--- src/rtl/color_avg_filter.sv ---
// Purpose: boxcar-averages RGB sensor samples over 2^AVG_LOG2-sample windows for the display path.
// Latency: last sample handshake at edge k -> averages and update_o visible after edge k+1.
// Backpressure: s_ready_o drops for exactly one cycle per window (PUBLISH) and is low during reset.
//
// Ports:
//   clk_i, rst_i                  clock, asynchronous active-high reset
//   s_valid_i / s_ready_o         sample handshake
//   s_red_i/s_green_i/s_blue_i    raw sensor channels (COLOR_WIDTH bits)
//   flush_i                       drop the partial window (ignored while publishing)
//   red_o/green_o/blue_o          last published averages, held between updates
//   update_o                      one-cycle pulse when new averages appear
//   sat_o                         saturation flag of the last published window
//
// Optional feature: define COLOR_AVG_SAT_EN to build the per-window saturation
// detector; without it sat_o is tied to 0.
module color_avg_filter #(
    parameter int COLOR_WIDTH = 16,
    parameter int AVG_LOG2    = 2
) (
    input  logic                   clk_i,
    input  logic                   rst_i,
    input  logic                   s_valid_i,
    output logic                   s_ready_o,
    input  logic [COLOR_WIDTH-1:0] s_red_i,
    input  logic [COLOR_WIDTH-1:0] s_green_i,
    input  logic [COLOR_WIDTH-1:0] s_blue_i,
    input  logic                   flush_i,
    output logic [COLOR_WIDTH-1:0] red_o,
    output logic [COLOR_WIDTH-1:0] green_o,
    output logic [COLOR_WIDTH-1:0] blue_o,
    output logic                   update_o,
    output logic                   sat_o
);

    localparam int ACC_W = COLOR_WIDTH + AVG_LOG2;
    // One spare bit so the counter can hold the full window count.
    localparam int CNT_W = AVG_LOG2 + 1;
    localparam logic [CNT_W-1:0] LAST_IDX = CNT_W'((1 << AVG_LOG2) - 1);

    typedef enum logic {ACCUM, PUBLISH} state_t;

    state_t            state;
    state_t            state_nxt;
    logic [ACC_W-1:0]  acc_red;
    logic [ACC_W-1:0]  acc_green;
    logic [ACC_W-1:0]  acc_blue;
    logic [CNT_W-1:0]  cnt;
    logic              handshake;
    logic              take;
    logic              last;
    logic              publish;

    assign handshake = s_valid_i & s_ready_o;
    // A flush coinciding with a handshake wins: the sample is dropped.
    assign take      = handshake & ~flush_i;
    assign last      = take & (cnt == LAST_IDX);
    assign publish   = (state == PUBLISH);

    // ---------------- FSM ----------------
    always_ff @(posedge clk_i or posedge rst_i) begin
        if (rst_i) begin
            state <= ACCUM;
        end else begin
            state <= state_nxt;
        end
    end

    always_comb begin
        state_nxt = state;
        s_ready_o = 1'b0;
        case (state)
            ACCUM: begin
                // Reset forces ACCUM, so gate ready with rst_i to keep it low during reset.
                s_ready_o = ~rst_i;
                if (last) state_nxt = PUBLISH;
            end
            PUBLISH: begin
                state_nxt = ACCUM;
            end
            default: state_nxt = ACCUM;
        endcase
    end

    // ---------------- accumulators ----------------
    always_ff @(posedge clk_i or posedge rst_i) begin
        if (rst_i) begin
            acc_red   <= '0;
            acc_green <= '0;
            acc_blue  <= '0;
            cnt       <= '0;
        end else if (publish || flush_i) begin
            // In PUBLISH the flush is irrelevant: the window clears anyway.
            acc_red   <= '0;
            acc_green <= '0;
            acc_blue  <= '0;
            cnt       <= '0;
        end else if (take) begin
            acc_red   <= acc_red   + ACC_W'(s_red_i);
            acc_green <= acc_green + ACC_W'(s_green_i);
            acc_blue  <= acc_blue  + ACC_W'(s_blue_i);
            cnt       <= cnt + 1'b1;
        end
    end

    // ---------------- published outputs ----------------
    always_ff @(posedge clk_i or posedge rst_i) begin
        if (rst_i) begin
            red_o    <= '0;
            green_o  <= '0;
            blue_o   <= '0;
            update_o <= 1'b0;
        end else begin
            update_o <= publish;
            if (publish) begin
                // Dropping the low AVG_LOG2 bits is the truncating divide.
                red_o   <= acc_red[ACC_W-1:AVG_LOG2];
                green_o <= acc_green[ACC_W-1:AVG_LOG2];
                blue_o  <= acc_blue[ACC_W-1:AVG_LOG2];
            end
        end
    end

    // ---------------- saturation flag ----------------
`ifdef COLOR_AVG_SAT_EN
    logic sat_acc;
    logic sample_sat;

    assign sample_sat = (&s_red_i) | (&s_green_i) | (&s_blue_i);

    always_ff @(posedge clk_i or posedge rst_i) begin
        if (rst_i) begin
            sat_acc <= 1'b0;
            sat_o   <= 1'b0;
        end else begin
            if (publish) sat_o <= sat_acc;
            if (publish || flush_i) begin
                sat_acc <= 1'b0;
            end else if (take && sample_sat) begin
                sat_acc <= 1'b1;
            end
        end
    end
`else
    assign sat_o = 1'b0;
`endif

endmodule

--- config.mk ---
export PLATFORM = ihp-sg13g2
export DESIGN_NAME = color_avg_filter
export DESIGN_NICKNAME = d
export VERILOG_FILES = /design/src/rtl/color_avg_filter.sv
export SDC_FILE = /design/constraint.sdc
export NUM_CORES = 1
export LEC_CHECK = 0
export BUFFER_PORTS_ARGS = -buffer_cell sg13g2_buf_2
export CORE_MARGIN = 24
export CORE_UTILIZATION = 50
export DETAILED_ROUTE_END_ITERATION = 8
export GPL_TIMING_DRIVEN = 0
export HOLD_SLACK_MARGIN = 0.15
export PLACE_DENSITY = 0.71
export SYNTH_ARGS = -nofsm -noshare
export SYNTH_HDL_FRONTEND = slang
export SYNTH_SLANG_ARGS = --single-unit
--- constraint.sdc ---
create_clock -name clk_i -period 3.61 [get_ports clk_i]
set_clock_uncertainty 0.05 [all_clocks]
set_input_delay 0.722 -clock clk_i [delete_from_list [all_inputs] [get_ports clk_i]]
set_output_delay 0.722 -clock clk_i [all_outputs]
set_load 0.02 [all_outputs]
==> impl_metrics.json, run 1 <==
{
  "clk_path_buf_depth": 2,
  "grt_first_pass_wirelength_um": 36600,
  "postCtsResizedCells": 0,
  "finalCritPeriodShare_pct": 68.4,
  "vdd_ir_drop_max_uv": 6020,
  "cts_max_level": 4,
  "timing.critical_path.from_type": "flip-flop",
  "setup_repair_after_global_routing_missed_its_margin": "no",
  "io_buffers": 100,
  "grt_util_all_layers_pct": 8.11,
  "worstSkewPairLatency_ns": 0.30,
  "cts_tree": "built",
  "total_negative_slack_for_setup_checks_ns": 0,
  "worst_slew_pin_slew_ns": 0.299,
  "timing.final.crit_period_ns": 2.47,
  "syn_area_per_cell_um2": 16.4,
  "chipHeight_um": 199,
  "worstSetupEndpointType": "primary output",
  "switching_share_pct": 17.8,
  "max_frequency_ghz": 0.405,
  "postRouteWirelength_um": 23700,
  "nWellTaps": 0,
  "die_x_um": 199,
  "globalRoute.totalOverflow": 0,
  "power_frac_clock_pct": 33.9,
  "p_leak_nw": 636,
  "failing_checks": "fanout limit",
  "cell_chosen_for_the_clock_root": "buf_8",
  "antenna_cells_inserted": 0,
  "gp_routability_congestion": 0.544,
  "pwr_density_cell_nw_per_um2": 224,
  "placeableCoreArea_um2": 22200,
  "synth.ff_latch_count": 107,
  "metal4_routed_length_um": 685,
  "worst_setup_path_endpoint": "s_ready_o",
  "finalWorstSetupSlack_ns": 1.14,
  "holdCritPathClass": "reg2reg",
  "boundary_pins": 103,
  "postSynthNetCount": 745,
  "share_seq_of_total_power_pct": 56.6,
  "number_of_post_cts_setup_repair_buffers": 0,
  "hpwlAfterDp_um": 18800,
  "timing.reg2reg.worst_path_depth": 11,
  "critPathMaxFanout": 8,
  "synthesis.yosys.warnings": 1,
  "initialDrtViolationCount": 309,
  "detail_route.wirelength.metal2_um": 12800,
  "combPwrFrac_pct": 9.4,
  "critical_path.reg2reg.startpoint": "acc_blue[1]",
  "finish.utilization_pct": 60.0,
  "syn_area_um2": 11400,
  "first_global_vias": 5393,
  "netlist-cell-type-count": 36,
  "maxCapViolations": 0,
  "area_of_the_multi_input_gates_um2": 5620,
  "worstSetupPathType": "reg2out",
  "num_rows": 39,
  "final-hold-violation-count": 0,
  "floorplan.die_area_um2": 39500,
  "fin_hold_ws_ns": 0.156,
  "initial_utilization_pct": 51.2,
  "first_pass_iters": 5,
  "grt_start_max_net_pins": 17,
  "crit-reg2reg-capture": "acc_blue[15]",
  "ff2ff_setup_slack_ns": 1.50,
  "startpoint": "publish",
  "power.switching_mw": 0.531,
  "area.sequential_um2": 5240,
  "antenna_violating_nets_post_route": 0,
  "clock_buffers_created_by_tritoncts": 17,
  "setup_viol": 0,
  "cp.arrival_ns": 1.70,
  "drive_gt1_share_pct": 15.7,
  "cts_hold_buf": 0,
  "clkTransAtPathRegs_ns": 0.03,
  "netlist_instances": 693,
  "vias_per_std_cell": 6.28,
  "layout.nets": 902,
  "drc": 0,
  "status": "complete, but fails checks",
  "routed-wl-metal3_um": 10100,
  "placement.setup.worst_slack_ns": 0.926,
  "grt_antenna_before_repair": 0,
  "fanout_violations": 1,
  "headroom_to_the_max_slew_limit_pct": 88.1,
  "critical_path_required_ns": 2.84,
  "tritoncts_num_sinks": 107,
  "power_report.internal_total_mw": 2.45,
  "wl_per_cell_um": 27.8,
  "report.final.slew_viol_count": 0,
  "ys_seq_area_share_pct": 46.1,
  "vias": 5356,
  "most_used_dff_post_synth": "dfrbpq_1",
  "final.fill_count": 1169,
  "synthToLayoutAreaGrowth_pct": 17.2
}
[routing by layer]
metal	up-vias	share of wire, %	track usage (%)
Metal5	-	0.089	0
Metal1	2755	-	-
Metal4	3	2.9	0.136
Metal3	138	43	12.1
Metal2	2460	54	21.3
[logic make-up after synthesis]
kind of cell           share of synthesized area, %
AND/OR/NAND/NOR                                22.4
flip-flops                                     46.1
AO/OA/AOI/OAI                                  9.05
XOR/XNOR                                       9.58
buffers and inverters                          4.34
multiplexers                                   8.46
other                                        0.0638
[power by group through the flow]
stage	combinational, mW	sequential [mW]	clock [mW]
6_report	0.281	1.69	1.01
5_1_grt	0.312	1.69	1.06
4_1_cts	0.280	1.69	1.03
3_5_place_dp	0.278	1.70	0
3_3_place_gp	0.258	1.71	0
2_1_floorplan	0.189	1.70	0
[critical path: stages (launching register included)]
cell and delay [ns]:
dfrbpq_1 0.18, buf_1 0.13, buf_1 0.16, buf_1 0.29
buf_1 0.17, buf_1 0.25, nor2_1 0.10, buf_2 0.12
[flip-flops by register name, summed over array words and instances, names as in the netlist]
register and count:
update_o 1, cnt 3, acc_green 18, red_o 16, acc_red 18, green_o 16
publish 1, acc_blue 18, blue_o 16
[worst min path at each step]
stage / end / startpoint / slack (ns) / cells after the start
2_1_floorplan: update_o / publish / 0.14 / 0
3_3_place_gp: update_o / publish / 0.15 / 0
3_5_place_dp: update_o / publish / 0.15 / 0
4_1_cts: update_o / publish / 0.15 / 0
5_1_grt: update_o / publish / 0.16 / 0
6_report: update_o / publish / 0.16 / 0
[cell usage after synthesis, types with 2 or more instances]
| master | count | area, um^2 |
|---|---|---|
| nor2_1 | 121 | 878 |
| dfrbpq_1 | 107 | 5240 |
| mux2_1 | 53 | 962 |
| xnor2_1 | 49 | 711 |
| nand2_1 | 44 | 319 |
| o21ai_1 | 39 | 354 |
| a21oi_1 | 32 | 290 |
| xor2_1 | 26 | 377 |
| buf_1 | 25 | 181 |
| inv_1 | 23 | 125 |
| nand3_1 | 23 | 209 |
| nor3_1 | 20 | 181 |
| and2_1 | 19 | 172 |
| or2_1 | 15 | 136 |
| a22oi_1 | 14 | 152 |
| nand3b_1 | 12 | 152 |
| a221oi_1 | 9 | 131 |
| nor4_1 | 9 | 98.0 |
| a21o_1 | 8 | 102 |
| and3_1 | 5 | 63.5 |
| nand2b_1 | 5 | 45.4 |
| or4_1 | 5 | 72.6 |
| buf_4 | 4 | 58.1 |
| buf_8 | 4 | 94.3 |
| nand4_1 | 4 | 43.5 |
| buf_2 | 3 | 27.2 |
| nor2b_1 | 3 | 27.2 |
| or3_1 | 3 | 38.1 |
| and4_1 | 2 | 29.0 |
[cells in the final DEF (no fill, tap or decap), types with 4 or more instances in the layout]
master    count
or4_1         5
nor4_1        9
and2_1       19
buf_16       16
nand3b_1     12
or2_1        15
a21oi_1      32
and3_1        5
nand2b_1      5
inv_1        28
nor3_1       20
a22oi_1      14
a21o_1        8
dfrbpq_1    107
xnor2_1      49
buf_2       103
nor2_1      121
mux2_1       53
xor2_1       26
nand3_1      23
nand2_1      44
nand4_1       4
buf_8         5
a221oi_1      9
o21ai_1      39
buf_1        63
buf_4         4
[per-stage QoR]
| stage | power (mW) | std cells | area [um^2] |
|---|---|---|---|
| 2_1_floorplan | 1.89 | 693 | 11400 |
| 3_3_place_gp | 1.97 | 793 | 12300 |
| 3_5_place_dp | 1.98 | 831 | 12600 |
| 4_1_cts | 3.00 | 853 | 13300 |
| 5_1_grt | 3.07 | 853 | 13300 |
| 6_report | 2.98 | 853 | 13300 |
[cell type report]
class,instances,area share [%]
Buffer,36,2.71
Clock buffer,17,5.62
Sequential cell,107,39.3
Timing Repair Buffer,138,8.88
Multi-Input combinational cell,525,42.2
Tie cell,1,0.0545
Inverter,24,0.994
Clock inverter,5,0.204
(Power assumes the default switching activity.)
==> inputs of run 2 (changes only) <==
==> constraint.sdc (replaced) <==
create_clock -name clk_i -period 2.45 [get_ports clk_i]
set_clock_uncertainty 0.05 [all_clocks]
set_input_delay 0.49 -clock clk_i [delete_from_list [all_inputs] [get_ports clk_i]]
set_output_delay 0.49 -clock clk_i [all_outputs]
set_load 0.02 [all_outputs]
==> impl_metrics.json, run 2 (synthesis gave the netlist of run 1 again) <==
{
  "status": "complete, but fails checks",
  "failing_checks": "fanout limit",
  "total_negative_slack_for_setup_checks_ns": 0,
  "initial_utilization_pct": 51.2,
  "ff2ff_setup_slack_ns": 0.30,
  "io_buffers": 100,
  "antenna_cells_inserted": 0,
  "clock_buffers_created_by_tritoncts": 17,
  "pwr_density_cell_nw_per_um2": 329,
  "cts_max_level": 4,
  "boundary_pins": 103,
  "worstSetupEndpointType": "primary output",
  "grt_antenna_before_repair": 0,
  "p_leak_nw": 639,
  "fanout_violations": 1,
  "placed_cells": 831,
  "vdd_ir_drop_max_uv": 7650,
  "worst_slew_pin_slew_ns": 0.290,
  "synthToLayoutAreaGrowth_pct": 17.4,
  "placeableCoreArea_um2": 22200,
  "critical_path_required_ns": 1.91,
  "cts_tree": "built",
  "first_pass_iters": 5,
  "timing.final.crit_period_ns": 2.24,
  "stdcell_area_um2": 13300,
  "setup_repair_after_global_routing_missed_its_margin": "no",
  "finalCritPeriodShare_pct": 91.5,
  "chipHeight_um": 199,
  "timing.critical_path.from_type": "flip-flop",
  "critical_path.reg2reg.startpoint": "acc_blue[1]",
  "crit-reg2reg-capture": "acc_blue[15]",
  "clk_path_buf_depth": 2,
  "nWellTaps": 0,
  "drive_gt1_share_pct": 15.8,
  "final-hold-violation-count": 0,
  "startpoint": "publish",
  "worstSkewPairLatency_ns": 0.30,
  "layout_commonest_cell": "nor2_1",
  "headroom_to_the_max_slew_limit_pct": 88.4,
  "most-common-layout-cells": "121 x nor2_1, 107 x dfrbpq_1, 103 x buf_2, 63 x buf_1, 53 x mux2_1",
  "report.final.slew_viol_count": 0,
  "cell_chosen_for_the_clock_root": "buf_8",
  "vias": 5493,
  "fin_hold_ws_ns": 0.223,
  "grt_first_pass_wirelength_um": 37700,
  "finalNonFillerCells": 854,
  "hpwlAfterDp_um": 19100,
  "postRouteWirelength_um": 24200,
  "globalRoute.totalOverflow": 0,
  "die_x_um": 199,
  "clkTransAtPathRegs_ns": 0.03,
  "grt_start_max_net_pins": 17,
  "holdCritPathClass": "reg2reg",
  "detail_route.wirelength.metal2_um": 12700,
  "initialDrtViolationCount": 313,
  "routed-wl-metal3_um": 10300,
  "reg_top3": "acc_blue x18, acc_green x18, acc_red x18",
  "postCtsResizedCells": 0,
  "postPlaceCellArea_um2": 12600,
  "antenna_violating_nets_post_route": 0,
  "num_rows": 39,
  "critPathMaxFanout": 8,
  "gp_routability_congestion": 0.550,
  "worstSetupPathType": "reg2out",
  "wl_per_cell_um": 28.3,
  "vias_per_std_cell": 6.43,
  "tritoncts_num_sinks": 107,
  "setup_viol": 0,
  "first_global_vias": 5497,
  "cp.arrival_ns": 1.70,
  "worst_setup_path_endpoint": "s_ready_o",
  "drc": 0,
  "metal4_routed_length_um": 1230,
  "grt_util_all_layers_pct": 8.34,
  "maxCapViolations": 0,
  "floorplan.die_area_um2": 39500,
  "layout.nets": 903,
  "timing.reg2reg.worst_path_depth": 11,
  "totalPowerFinal_mw": 4.39,
  "max_frequency_ghz": 0.446
}
-- run 2: how the worst min path moves through the flow --
stage               startpoint  endpoint  depth (start not counted)
floorplan              publish  update_o                          0
global placement       publish  update_o                          0
detailed placement     publish  update_o                          0
CTS                     cnt[2]   publish                          1
global route            cnt[2]   publish                          1
finish                  cnt[2]   publish                          1
-- run 2: repair_timing --
item	CTS	global route
setup buffers	0	0
hold buffers	1	0
endpoints found under the hold margin	1	0
endpoints found under the setup margin	0	0
-- run 2: where the power goes --
part / switching [mW] / internal (mW) / total [mW]
Sequential: 0.0384 / 2.45 / 2.49
Clock: 0.505 / 0.984 / 1.49
Combinational: 0.240 / 0.176 / 0.416
Total: 0.783 / 3.61 / 4.39
-- run 2: cell type report --
type                       instances  area (um^2)
multi-input combinational        525         5620
clock buffer                      17          749
fill                            1148         8870
clock inverter                     5         27.2
inverter                          24          134
sequential                       107         5240
timing repair buffer             139         1200
tie                                1         7.26
buffer                            36          361
-- run 2: through the flow --
step,utilization (%),setup slack [ns]
after floorplan,-,0.197
after global placement,55.3,-0.556
final,60.1,0.208
after global routing,60.1,0.0313
after CTS,60.1,0.157
after detailed placement,56.5,-0.130
-- run 2: critical path, cell delays in order, from the launching register on --
cell      delay, ns
dfrbpq_1       0.18
buf_1          0.15
buf_1          0.16
buf_1          0.28
buf_1          0.17
buf_1          0.25
nor2_1         0.09
buf_2          0.11
-- run 2: routing by layer --
layer / vias to the layer above / track usage (%) / share of wire [%]
Metal3: 217 / 12.2 / 43
Metal4: 0 / 0.463 / 5.1
Metal1: 2762 / - / -
Metal5: - / 0 / 0
Metal2: 2514 / 21.8 / 52
==> inputs of run 3 (changes only) <==
--- a/config.mk
+++ b/config.mk
@@ -5,6 +5,7 @@
 export SDC_FILE = /design/constraint.sdc
 export NUM_CORES = 1
 export LEC_CHECK = 0
+export ABC_AREA = 1
 export BUFFER_PORTS_ARGS = -buffer_cell sg13g2_buf_2
 export CORE_MARGIN = 24
 export CORE_UTILIZATION = 50
==> impl_metrics.json, run 3 <==
{
  "total_negative_slack_for_setup_checks_ns": 0,
  "syn_area_um2": 10800,
  "synthDominantCellAreaShare_pct": 48.3,
  "final-hold-violation-count": 0,
  "clk_path_buf_depth": 2,
  "worstSetupEndpointType": "flip-flop",
  "synthToLayoutAreaGrowth_pct": 18.6,
  "p_leak_nw": 587,
  "placement.setup.worst_slack_ns": -0.440,
  "setup_repair_after_global_routing_missed_its_margin": "no",
  "clkTransAtPathRegs_ns": 0.03,
  "timing.final.crit_period_ns": 2.24,
  "cts_tree": "built",
  "worstSetupPathType": "in2reg",
  "worst_slew_pin_slew_ns": 0.264,
  "nWellTaps": 0,
  "first_pass_iters": 4,
  "critical_path_required_ns": 2.58,
  "max_frequency_ghz": 0.447,
  "postRouteWirelength_um": 23500,
  "vias": 5594,
  "report.final.slew_viol_count": 0,
  "grt_util_all_layers_pct": 8.36,
  "most-common-layout-cells": "139 x nand2_1, 110 x inv_1, 110 x buf_2, 107 x dfrbpq_1, 91 x nor2_1",
  "chipHeight_um": 195,
  "failing_checks": "fanout limit",
  "synth.ff_latch_count": 107,
  "postPlaceCellArea_um2": 12100,
  "initialDrtViolationCount": 343,
  "finish.utilization_pct": 61.0,
  "netlist-cell-type-count": 27,
  "grt_antenna_before_repair": 0,
  "holdCritPathClass": "reg2reg",
  "dominant_cell_by_count_in_the_synthesized_netlist": "nand2_1",
  "die_x_um": 195,
  "postSynthNetCount": 842,
  "vdd_ir_drop_max_uv": 4040,
  "layout.nets": 1004,
  "io_buffers": 101,
  "ys_seq_area_share_pct": 48.3,
  "headroom_to_the_max_slew_limit_pct": 89.5,
  "status": "complete, but fails checks",
  "critPathMaxFanout": 8,
  "drive_gt1_share_pct": 17.4,
  "reg_top3": "acc_blue x18, acc_green x18, acc_red x18",
  "fanout_violations": 1,
  "cts_max_level": 4,
  "boundary_pins": 103,
  "finalCritPeriodShare_pct": 91.3,
  "setup_viol": 0,
  "synth.cells.most_frequent": "139 x nand2_1, 107 x dfrbpq_1, 106 x inv_1",
  "wl_per_cell_um": 24.6,
  "stdcell_area_um2": 12900,
  "pwr_density_cell_nw_per_um2": 358,
  "drc": 0,
  "layout_commonest_cell": "nand2_1",
  "cp.arrival_ns": 2.37,
  "num_rows": 38,
  "clock_buffers_created_by_tritoncts": 17,
  "synthesis.yosys.warnings": 1,
  "tritoncts_num_sinks": 107,
  "first_global_vias": 5622,
  "maxCapViolations": 0,
  "grt_first_pass_wirelength_um": 36900,
  "floorplan.die_area_um2": 38100,
  "synth_largest_area_cell": "dfrbpq_1",
  "initial_utilization_pct": 51.4,
  "most_used_dff_post_synth": "dfrbpq_1",
  "cell_chosen_for_the_clock_root": "buf_8",
  "timing.critical_path.from_type": "primary input",
  "hpwlAfterDp_um": 18800,
  "grt_start_max_net_pins": 17,
  "netlist_top_cells_area": "dfrbpq_1 48%, nand2_1 9.3%, a21oi_1 6.6%",
  "syn_area_per_cell_um2": 13.7,
  "finalWorstSetupSlack_ns": 0.212,
  "antenna_cells_inserted": 0,
  "netlist_instances": 790,
  "antenna_violating_nets_post_route": 0,
  "worstSkewPairLatency_ns": 0.30,
  "gp_routability_congestion": 0.516,
  "placeableCoreArea_um2": 21100,
  "vias_per_std_cell": 5.86,
  "globalRoute.totalOverflow": 0
}
[run 3: cell count changes in the layout (fill, tap and decap cells not counted), moves of 26 or more]
cell,previous run,this run
nor2_1,121,91
mux2_1,53,2
inv_1,27,110
o21ai_1,39,65
a21oi_1,32,79
nand2_1,44,139
xnor2_1,49,1
nand2_2,0,29
nand2b_1,5,41
nand3_1,23,50
[run 3: where the power goes]
group	total, mW	switching, mW	internal [mW]
clock network	1.49	0.507	0.984
logic	0.526	0.322	0.203
registers	2.59	0.0480	2.54
[run 3: layer usage]
metal,routed length (um),share of wire (%),global-route usage [%]
Metal2,12300,52,20.9
Metal3,10200,43,13.1
Metal4,1010,4.3,0.322
Metal5,0,0,0
[run 3: worst paths after layout]
| path | from | end | slack [ns] | depth (start not counted) |
|---|---|---|---|---|
| max | rst_i | acc_green[3] | 0.21 | 16 |
| min | publish | update_o | 0.16 | 0 |
| max reg2reg | acc_red[1] | acc_red[17] | 0.46 | 20 |
| min reg2reg | publish | update_o | 0.16 | 0 |
| max in group asynchronous | rst_i | green_o[15] | 1.29 | 5 |
| min in group asynchronous | rst_i | acc_green[16] | 0.68 | 4 |
[run 3: cells by family (layout without fill, tap and decap cells)]
kind of cell / count (synthesis) / in the layout / share of synthesized area (%)
AND/OR/NAND/NOR: 385 / 385 / 29.6
buffers and inverters: 131 / 296 / 7.06
flip-flops: 107 / 107 / 48.3
multiplexers: 2 / 2 / 0.335
AO/OA/AOI/OAI: 150 / 150 / 12.7
other: 1 / 1 / 0.0669
XOR/XNOR: 14 / 14 / 1.87
[run 3: final cells by class]
class	count	area [um^2]
clock buffer	17	749
tie	1	7.26
fill	1146	8230
multi-input combinational	551	4830
buffer	24	181
sequential	107	5240
inverter	107	586
timing repair buffer	143	1240
clock inverter	5	27.2
[run 3: worst max-delay path, stage by stage]
cell and delay, ns:
buf_2 0.07, inv_2 0.04, buf_1 0.13, buf_2 0.17
buf_2 0.18, nand2_1 0.08, buf_1 0.09, buf_1 0.16
inv_2 0.13, nor2_1 0.06, inv_1 0.05, buf_1 0.12
buf_2 0.18, buf_1 0.17, buf_2 0.18, o21ai_1 0.08
[run 3: stage by stage]
step | power [mW] | hold WS [ns] | cells
after detailed placement | 3.14 | 0.147 | 933
after global placement | 3.10 | 0.144 | 891
after CTS | 4.64 | 0.152 | 955
final | 4.61 | 0.155 | 955
after floorplan | 2.94 | 0.141 | 790
after global routing | 4.78 | 0.159 | 955
[run 3: timing repair]
item / CTS / global route
setup buffers: 0 / 0
hold buffers: 0 / 0
gates resized for setup: 5 / 4
endpoints found under the setup margin: 32 / 32
